`config.mk`:
```
export PLATFORM = asap7
export DESIGN_NAME = clk_gen_tune_ctrl
export DESIGN_NICKNAME = d
export VERILOG_FILES = /design/src/rtl/clk_gen_tune_ctrl.sv
export SDC_FILE = /design/constraint.sdc
export NUM_CORES = 1
export LEC_CHECK = 0
export BUFFER_PORTS_ARGS = -buffer_cell BUFx4_ASAP7_75t_R
export CAP_MARGIN = 10
export CORE_MARGIN = 1.5
export CORE_UTILIZATION = 59
export CORNER = TC
export CTS_CLUSTER_DIAMETER = 30
export DETAILED_ROUTE_END_ITERATION = 10
export HOLD_SLACK_MARGIN = 6.0
export PLACE_DENSITY_LB_ADDON = 0.2
export REMOVE_ABC_BUFFERS = 1
export SLEW_MARGIN = 20
export SYNTH_ARGS = -nofsm -noshare
export SYNTH_HDL_FRONTEND = slang
export SYNTH_SLANG_ARGS = --single-unit
```
`constraint.sdc`:
```
# times in ps, capacitances in fF
create_clock -name clk_i -period 560 [get_ports clk_i]
set_input_delay 0 -clock clk_i [delete_from_list [all_inputs] [get_ports clk_i]]
set_output_delay 0 -clock clk_i [all_outputs]
set_load 1 [all_outputs]
```
`src/rtl/clk_gen_tune_ctrl.sv`:
```
// Tap-select calibration controller: 4-step successive-approximation search over a 16:1 tap mux.
// Optional post-lock tracking is enabled by defining CLK_GEN_TUNE_TRACK_EN.
module clk_gen_tune_ctrl #(
    parameter int         CNT_W       = 16,
    parameter int         SETTLE_CYC  = 8,
    parameter int         TIMEOUT_CYC = 1024,
    parameter logic [3:0] RESET_SEL   = 4'd0
) (
    input  logic             clk_i,
    input  logic             reset_i,
    input  logic             start_i,
    input  logic [CNT_W-1:0] target_i,
    input  logic             manual_en_i,
    input  logic [3:0]       manual_sel_i,
    output logic             meas_start_o,
    input  logic             meas_valid_i,
    input  logic [CNT_W-1:0] meas_count_i,
    output logic [3:0]       sel_o,
    output logic             busy_o,
    output logic             locked_o,
    output logic             err_o
);

    localparam int SW = $clog2(SETTLE_CYC + 1);
    localparam int TW = $clog2(TIMEOUT_CYC + 1);
    localparam logic [SW-1:0] SETTLE_LAST = SW'(SETTLE_CYC - 1);
    localparam logic [TW-1:0] TO_LAST     = TW'(TIMEOUT_CYC - 1);

    typedef enum logic [3:0] {
        S_IDLE, S_SETTLE, S_REQ, S_WAIT, S_DECIDE, S_DONE, S_ERR, S_TREQ, S_TWAIT
    } state_t;

    state_t           state, nxt;
    logic [3:0]       sel_q;
    logic [1:0]       idx;
    logic [CNT_W-1:0] target_q, meas_q;
    logic [SW-1:0]    settle_cnt;
    logic [TW-1:0]    to_cnt;
    logic [3:0]       bit_mask, kept, next_code;
    logic             pass, settle_done, to_done;

    assign bit_mask    = 4'b0001 << idx;
    assign pass        = (meas_q >= target_q);
    assign kept        = pass ? sel_q : (sel_q & ~bit_mask);
    assign next_code   = (idx != 2'd0) ? (kept | (bit_mask >> 1)) : kept;
    assign settle_done = (settle_cnt == SETTLE_LAST);
    assign to_done     = (to_cnt == TO_LAST);
    assign sel_o       = sel_q;

`ifdef CLK_GEN_TUNE_TRACK_EN
    logic [7:0]     track_cnt;
    logic [CNT_W:0] hi_thr;
    logic           track_due;
    assign hi_thr    = {1'b0, target_q} + {1'b0, (target_q >> 4)};
    assign track_due = (track_cnt == 8'hFF);
`endif

    always_ff @(posedge clk_i) begin
        if (reset_i) state <= S_IDLE;
        else         state <= nxt;
    end

    always_comb begin
        nxt = state;
        if (manual_en_i) begin
            nxt = S_IDLE;
        end else begin
            case (state)
                S_IDLE, S_ERR: if (start_i) nxt = S_SETTLE;
                S_DONE: begin
                    if (start_i) nxt = S_SETTLE;
`ifdef CLK_GEN_TUNE_TRACK_EN
                    else if (track_due) nxt = S_TREQ;
`endif
                end
                S_SETTLE: if (settle_done) nxt = S_REQ;
                S_REQ:    nxt = S_WAIT;
                S_WAIT: begin
                    if (meas_valid_i) nxt = S_DECIDE;
                    else if (to_done) nxt = S_ERR;
                end
                S_DECIDE: nxt = (idx == 2'd0) ? S_DONE : S_SETTLE;
`ifdef CLK_GEN_TUNE_TRACK_EN
                S_TREQ:   nxt = S_TWAIT;
                S_TWAIT: begin
                    if (meas_valid_i) nxt = S_DONE;
                    else if (to_done) nxt = S_ERR;
                end
`endif
                default:  nxt = S_IDLE;
            endcase
        end
    end

    always_comb begin
        meas_start_o = (state == S_REQ) || (state == S_TREQ);
        busy_o       = (state == S_SETTLE) || (state == S_REQ) ||
                       (state == S_WAIT) || (state == S_DECIDE);
        locked_o     = (state == S_DONE) || (state == S_TREQ) || (state == S_TWAIT);
        err_o        = (state == S_ERR);
    end

    always_ff @(posedge clk_i) begin
        if (reset_i) begin
            sel_q      <= RESET_SEL;
            idx        <= 2'd0;
            target_q   <= '0;
            meas_q     <= '0;
            settle_cnt <= '0;
            to_cnt     <= '0;
`ifdef CLK_GEN_TUNE_TRACK_EN
            track_cnt  <= '0;
`endif
        end else begin
            settle_cnt <= (state == S_SETTLE) ? settle_cnt + 1'b1 : '0;
            to_cnt     <= (state == S_WAIT || state == S_TWAIT) ? to_cnt + 1'b1 : '0;
`ifdef CLK_GEN_TUNE_TRACK_EN
            track_cnt  <= (state == S_DONE) ? track_cnt + 1'b1 : '0;
`endif
            if (manual_en_i) begin
                sel_q <= manual_sel_i;
            end else begin
                case (state)
                    S_IDLE, S_DONE, S_ERR: begin
                        if (start_i) begin
                            sel_q    <= 4'b1000;
                            idx      <= 2'd3;
                            target_q <= target_i;
                        end
                    end
                    S_WAIT: begin
                        // On timeout the bit under test is undecided, so drop it.
                        if (meas_valid_i) meas_q <= meas_count_i;
                        else if (to_done) sel_q <= sel_q & ~bit_mask;
                    end
                    S_DECIDE: begin
                        sel_q <= next_code;
                        if (idx != 2'd0) idx <= idx - 1'b1;
                    end
`ifdef CLK_GEN_TUNE_TRACK_EN
                    S_TWAIT: begin
                        if (meas_valid_i) begin
                            if (meas_count_i < target_q && sel_q != 4'd0)
                                sel_q <= sel_q - 1'b1;
                            else if ({1'b0, meas_count_i} >= hi_thr && sel_q != 4'd15)
                                sel_q <= sel_q + 1'b1;
                        end
                    end
`endif
                    default: ;
                endcase
            end
        end
    end

endmodule

```
==> results.yml, run 1 <==
run_status:
  status: "finished, final reports clean"
grt:
  grt_pass1_wl_um: 1570
  grt_pass1_vias: 3489
  grt_max_degree: 41
  overflow: 0
  track_usage: 0.0874
sta:
  setup_viol: 0
  tightest_slew_ps: 181
  fmax_mhz: 2310
  grt_setup_unrepaired: "no"
  max_slew_margin: 0.435
  finalMaxSlewViolations: 0
  post-route-period-util: 0.773
  fin_setup_tns_ps: 0
  period_needed_ps: 433
  fin_worst_skew_ps: 8.21
  holdWs_ps: 8.60
  hold_viol: 0
synthesis:
  syn_inst: 320
  yosysSeqAreaShare: 0.385
  synthDistinctLibCells: 34
  yosys_warnings: 1
  avgSynthCellArea_sq_um: 0.133
  syn_area_sq_um: 42.4
  ys.flop_type: "DFFHQNx1"
  async_reset_ff_frac: 0
  ys_ff_latch: 56
worst_setup_path:
  cp_max_fo: 21
  required_ps: 612
  crit_chain: "NAND2x1 > AND2x2 > AO21x1 > OR3x1 > BUFx3 > NAND2x1 > OA211x2 > BUFx2"
  rrSetupSlack_ps: 127
  critical_path_class: "reg2reg"
  slowest_delay_ps: 113
  crit_arrival_ps: 484
  crit_path_end_kind: "flop"
  reg2reg_from: "state[0]"
  cp_common_cell: "NAND2x1"
  cp_slowest_cell: "DFFHQNx1"
  reg2regPathDepth: 8
  r2r_end: "target_q[5]"
  critPathLaunchType: "flop"
  path_delay_family: "simple AND/OR/NAND/NOR gates"
  critPathBufInv: 2
min_path:
  hold_start: "manual_en_i"
  hold_class: "in2reg"
  hold_depth: 5
  whs_endpoint: "state[1]"
route:
  drt_iter0_markers: 92
  wl_um: 942
  drc_errors: 0
  dr_total_vias: 3640
  avgViaCountPerCell: 6.78
  wl_per_cell_um: 1.75
  firstDrtPassIters: 4
  ant_nets: 0
placed_design:
  portBuffers: 48
  dp.cells: 416
  place_area_sq_um: 48.4
  place_congestion: 0.555
  hpwlAfterDp_um: 571
cts:
  cts_tree: "done"
  root_buffer: "BUFx2"
  max-clock-path-buffers: 2
  cts_sinks: 56
  clk_latency_ps: 62
  htreeDepth: 2
  postCtsHoldBufs: 104
  numCtsBuffers: 5
  clkTransAtPathRegs_ps: 54
  cts.repair.resized: 0
  postCtsSetupBuffers: 0
layout:
  stdcell_area_sq_um: 57.6
  area_delta_synth_final_pct: 35.8
  num-fill-cells: 270
  layoutNonFillerInstCount: 537
  multiInputGateArea_sq_um: 23.5
  antennaDiodeCount: 0
  drive_gt1_frac: 0.560
  final_nets: 517
  final-seq-area_sq_um: 16.3
power_and_ir_drop:
  ir_drop_mv: 1.45
  power_switching_share: 0.268
  combPwrFrac: 0.223
  seqPwrFrac: 0.529
  p_int_w: 0.000178
  power.total_w: 0.000243
  p_clk_frac: 0.248
  leakage_nw: 55.3
  power_density_nw_per_um2: 4220
  switchingPower_w: 0.0000652
floorplanning:
  die_area_sq_um: 132
  die_h_um: 11.5
  core.rowCount: 30
  coreArea_sq_um: 68.2
  ios: 49
  initial_core_util: 0.622
  die_w_um: 11.5
flow_run:
  cap_violations: 0
## per-layer routing
metal	track usage	vias up	wire length (um)
M7	0	-	0
M6	0	0	0
M5	0.0228	0	30
M3	0.184	239	482
M1	-	1430	-
M2	0.190	1934	340
M4	0.0248	37	89
## power groups by stage
stage | clock, W | combinational (W) | sequential [W]
final | 0.0000604 | 0.0000543 | 0.000129
after global routing | 0.0000633 | 0.0000564 | 0.000129
after detailed placement | 0 | 0.0000407 | 0.000134
after global placement | 0 | 0.0000404 | 0.000134
after floorplan | 0 | 0.0000279 | 0.000133
after CTS | 0.0000604 | 0.0000517 | 0.000128
## flip-flops by register name (all words and copies together) (netlist names)
signal / cells
idx: 2
state: 3
to_cnt: 11
target_q: 16
sel_o: 4
meas_q: 16
settle_cnt: 4
## worst min-delay path, stage by stage
cell	delay (ps)
BUFx2	13
BUFx4	28
BUFx2	21
NOR2x1	13
AND3x1	17
## cells in the mapped netlist, drive strengths merged, types with 3 or more instances
cell type	number	area share
OAI21	7	0.019
AO221	3	0.010
AND4	4	0.0096
AO32	5	0.014
OAI22	3	0.010
BUF	16	0.027
AND2	10	0.021
NAND2	43	0.089
OR3	13	0.027
XNOR2	15	0.057
NOR2	8	0.016
DFFHQN	56	0.38
INV	33	0.035
AO22	6	0.019
AOI21	3	0.0082
OR2	10	0.021
XOR2	4	0.015
AND3	14	0.029
OA21	7	0.017
AO21	9	0.019
OA211	38	0.10
## stage by stage
step | util | worst slack, ps
after global placement | 0.703 | 164
after CTS | 0.833 | 139
after global routing | 0.844 | 114
final | 0.844 | 127
after detailed placement | 0.710 | 161
after floorplan | - | 158
## worst max path at each step
stage | startpoint | endpoint | cells after the start
global route | state[0] | target_q[1] | 8
finish | state[0] | target_q[5] | 8
global placement | state[2] | meas_q[8] | 5
detailed placement | state[0] | target_q[6] | 7
CTS | state[0] | target_q[6] | 8
floorplan | state[0] | idx[0] | 6
## layout by cell type, fill, tap and decap left out, types with 3 or more instances in the layout
cell      instances
AND2x2           10
AND3x1           14
AND4x1            4
AO21x1            9
AO221x1           3
AO22x1            6
AO32x1            4
AOI21x1           3
BUFx2           116
BUFx4            48
BUFx6f            5
DFFHQNx1         56
INVx1            32
NAND2x1          43
NOR2x1            8
OA211x2          38
OA21x2            7
OAI21x1           7
OAI22x1           3
OR2x2            10
OR3x1            13
XNOR2x2          15
XOR2x2            4
## cell families (layout without fill, tap and decap cells)
family	after synthesis	after routing	synth area share
simple gates	108	108	0.232
fa+ha+maj	1	1	0.00309
flops	56	56	0.385
buf+inv	49	206	0.0622
compound gates	87	87	0.246
xor+xnor	19	19	0.0718
## layout make-up
type                       count  share of cell area
timing repair buffer         165               0.240
sequential                    56               0.283
clock inverter                 1             0.00202
multi-input combinational    215               0.407
inverter                      33              0.0256
clock buffer                   7              0.0119
tap                           60              0.0304
Power figures use the tool's default switching activity.
==> inputs of run 2 (changes only) <==
- CORE_UTILIZATION: 59 -> 52
- clock period: 560 -> 390 ps (I/O delays scaled with it)
==> run 2 against run 1 <==
Effect of this change: register-to-register slack got worse by 87 ps; combinational power rose by 42%; sequential share of layout area rose by 0.19 points; power rose by 39%; setup slack got worse by 87 ps.
==> results.yml, run 2 (same netlist as run 1, synthesis figures left out) <==
grt:
  grt_pass1_wl_um: 1460
  overflow: 0
  grt_max_degree: 40
  track_usage: 0.0725
  grt_pass1_vias: 3303
sta:
  hold_viol: 0
  fmax_mhz: 2860
  period_needed_ps: 350
  holdWs_ps: 5.94
  postLayoutSetupSlackWorst_ps: 40.2
  finalMaxSlewViolations: 0
  fin_setup_tns_ps: 0
  post-route-period-util: 0.897
  max_slew_margin: 0.709
  grt_setup_unrepaired: "no"
  tightest_slew_ps: 93.1
  fin_worst_skew_ps: 7.23
  setup_viol: 0
placed_design:
  hpwlAfterDp_um: 556
  portBuffers: 48
  place_congestion: 0.546
  pre_cts_ws_ps: 54.3
route:
  firstDrtPassIters: 4
  wl_um: 858
  routed-wl-m3_um: 417
  avgViaCountPerCell: 6.43
  wl_m2_um: 346
  ant_nets: 0
  dr_total_vias: 3473
  drt_iter0_markers: 78
  wl_per_cell_um: 1.59
  route.m4.wl_um: 54
  drc_errors: 0
flow_run:
  cap_violations: 0
worst_setup_path:
  crit_path_end_kind: "flop"
  crit_arrival_ps: 401
  cp_max_fo: 34
  critical_path_class: "reg2reg"
  required_ps: 441
  critPathLaunchType: "flop"
cts:
  htreeDepth: 2
  cts_sinks: 56
  clk_latency_ps: 62
  clkTransAtPathRegs_ps: 55
  cts.repair.resized: 0
  postCtsSetupBuffers: 0
  cts_tree: "done"
  max-clock-path-buffers: 2
  root_buffer: "BUFx2"
  numCtsBuffers: 5
min_path:
  hold_class: "in2reg"
layout:
  mostFrequentLayoutCells: "114 x BUFx2, 56 x DFFHQNx1, 48 x BUFx4, 43 x NAND2x1, 38 x OA211x2"
  final_nets: 514
  reg_top3: "meas_q (16), target_q (16), to_cnt (11)"
  final_common_cell: "BUFx2"
  area_delta_synth_final_pct: 34.9
  antennaDiodeCount: 0
  drive_gt1_frac: 0.557
floorplanning:
  die_h_um: 12.0
  initial_core_util: 0.528
  ios: 49
  die_w_um: 12.0
  core.rowCount: 33
  die_area_sq_um: 145
  coreArea_sq_um: 80.4
power_and_ir_drop:
  power_density_nw_per_um2: 5900
  ir_drop_mv: 2.20
  leakage_nw: 54.2
run_status:
  status: "finished, final reports clean"
run 2: changes by cell type in the layout (fill, tap and decap cells not counted), sizes merged:
cell / delta
INV: +2
BUF: -5
run 2: timing repair:
| item | 4_1_cts | 5_1_grt |
|---|---|---|
| hold buffers | 101 | 8 |
| endpoints found under the setup margin | 0 | 0 |
| endpoints found under the hold margin | 41 | 7 |
run 2: path summary, 6_finish.rpt:
| kind | startpoint | endpoint | slack (ps) | cells after the start |
|---|---|---|---|---|
| hold reg to reg | to_cnt[4] | to_cnt[4] | 64 | 2 |
| setup / recovery | state[0] | target_q[1] | 40 | 8 |
| setup reg to reg | state[0] | target_q[1] | 40 | 8 |
| hold / removal | meas_valid_i | state[2] | 6 | 5 |
run 2: through the flow:
stage / instances / power [W] / util / area [sq um]
floorplan: 304 / 0.000231 / - / 41.3
global placement: 423 / 0.000251 / 0.605 / 48.6
detailed placement: 423 / 0.000251 / 0.605 / 48.6
CTS: 532 / 0.000336 / 0.705 / 56.6
global route: 540 / 0.000346 / 0.712 / 57.2
finish: 540 / 0.000338 / 0.712 / 57.2
run 2: cell type report:
class	count	area, sq um
multi-input combinational	215	23.5
fill	401	23.1
inverter	33	1.47
timing repair buffer	162	13.4
clock buffer	5	0.365
clock inverter	3	0.277
tap	66	1.92
sequential	56	16.3
run 2: critical path: stages (launching register included):
cell and delay (ps):
DFFHQNx1 98, BUFx3 39, XNOR2x2 37, AO21x1 20, OR3x1 31, BUFx6f 29, NAND2x1 23, OA211x2 30
BUFx2 19
run 2: per-layer routing:
| layer | vias up | part of all wire | GRT usage |
|---|---|---|---|
| M1 | 1424 | - | - |
| M2 | 1865 | 0.40 | 0.163 |
| M3 | 151 | 0.49 | 0.147 |
| M4 | 33 | 0.063 | 0.0178 |
| M5 | 0 | 0.045 | 0.0231 |
| M6 | 0 | 0 | 0 |
| M7 | - | 0 | 0 |
run 2: power by group:
group	switching, W	internal (W)
Clock	0.0000589	0.0000181
Sequential	0.00000739	0.000176
Combinational	0.0000285	0.0000485
Total	0.0000948	0.000243
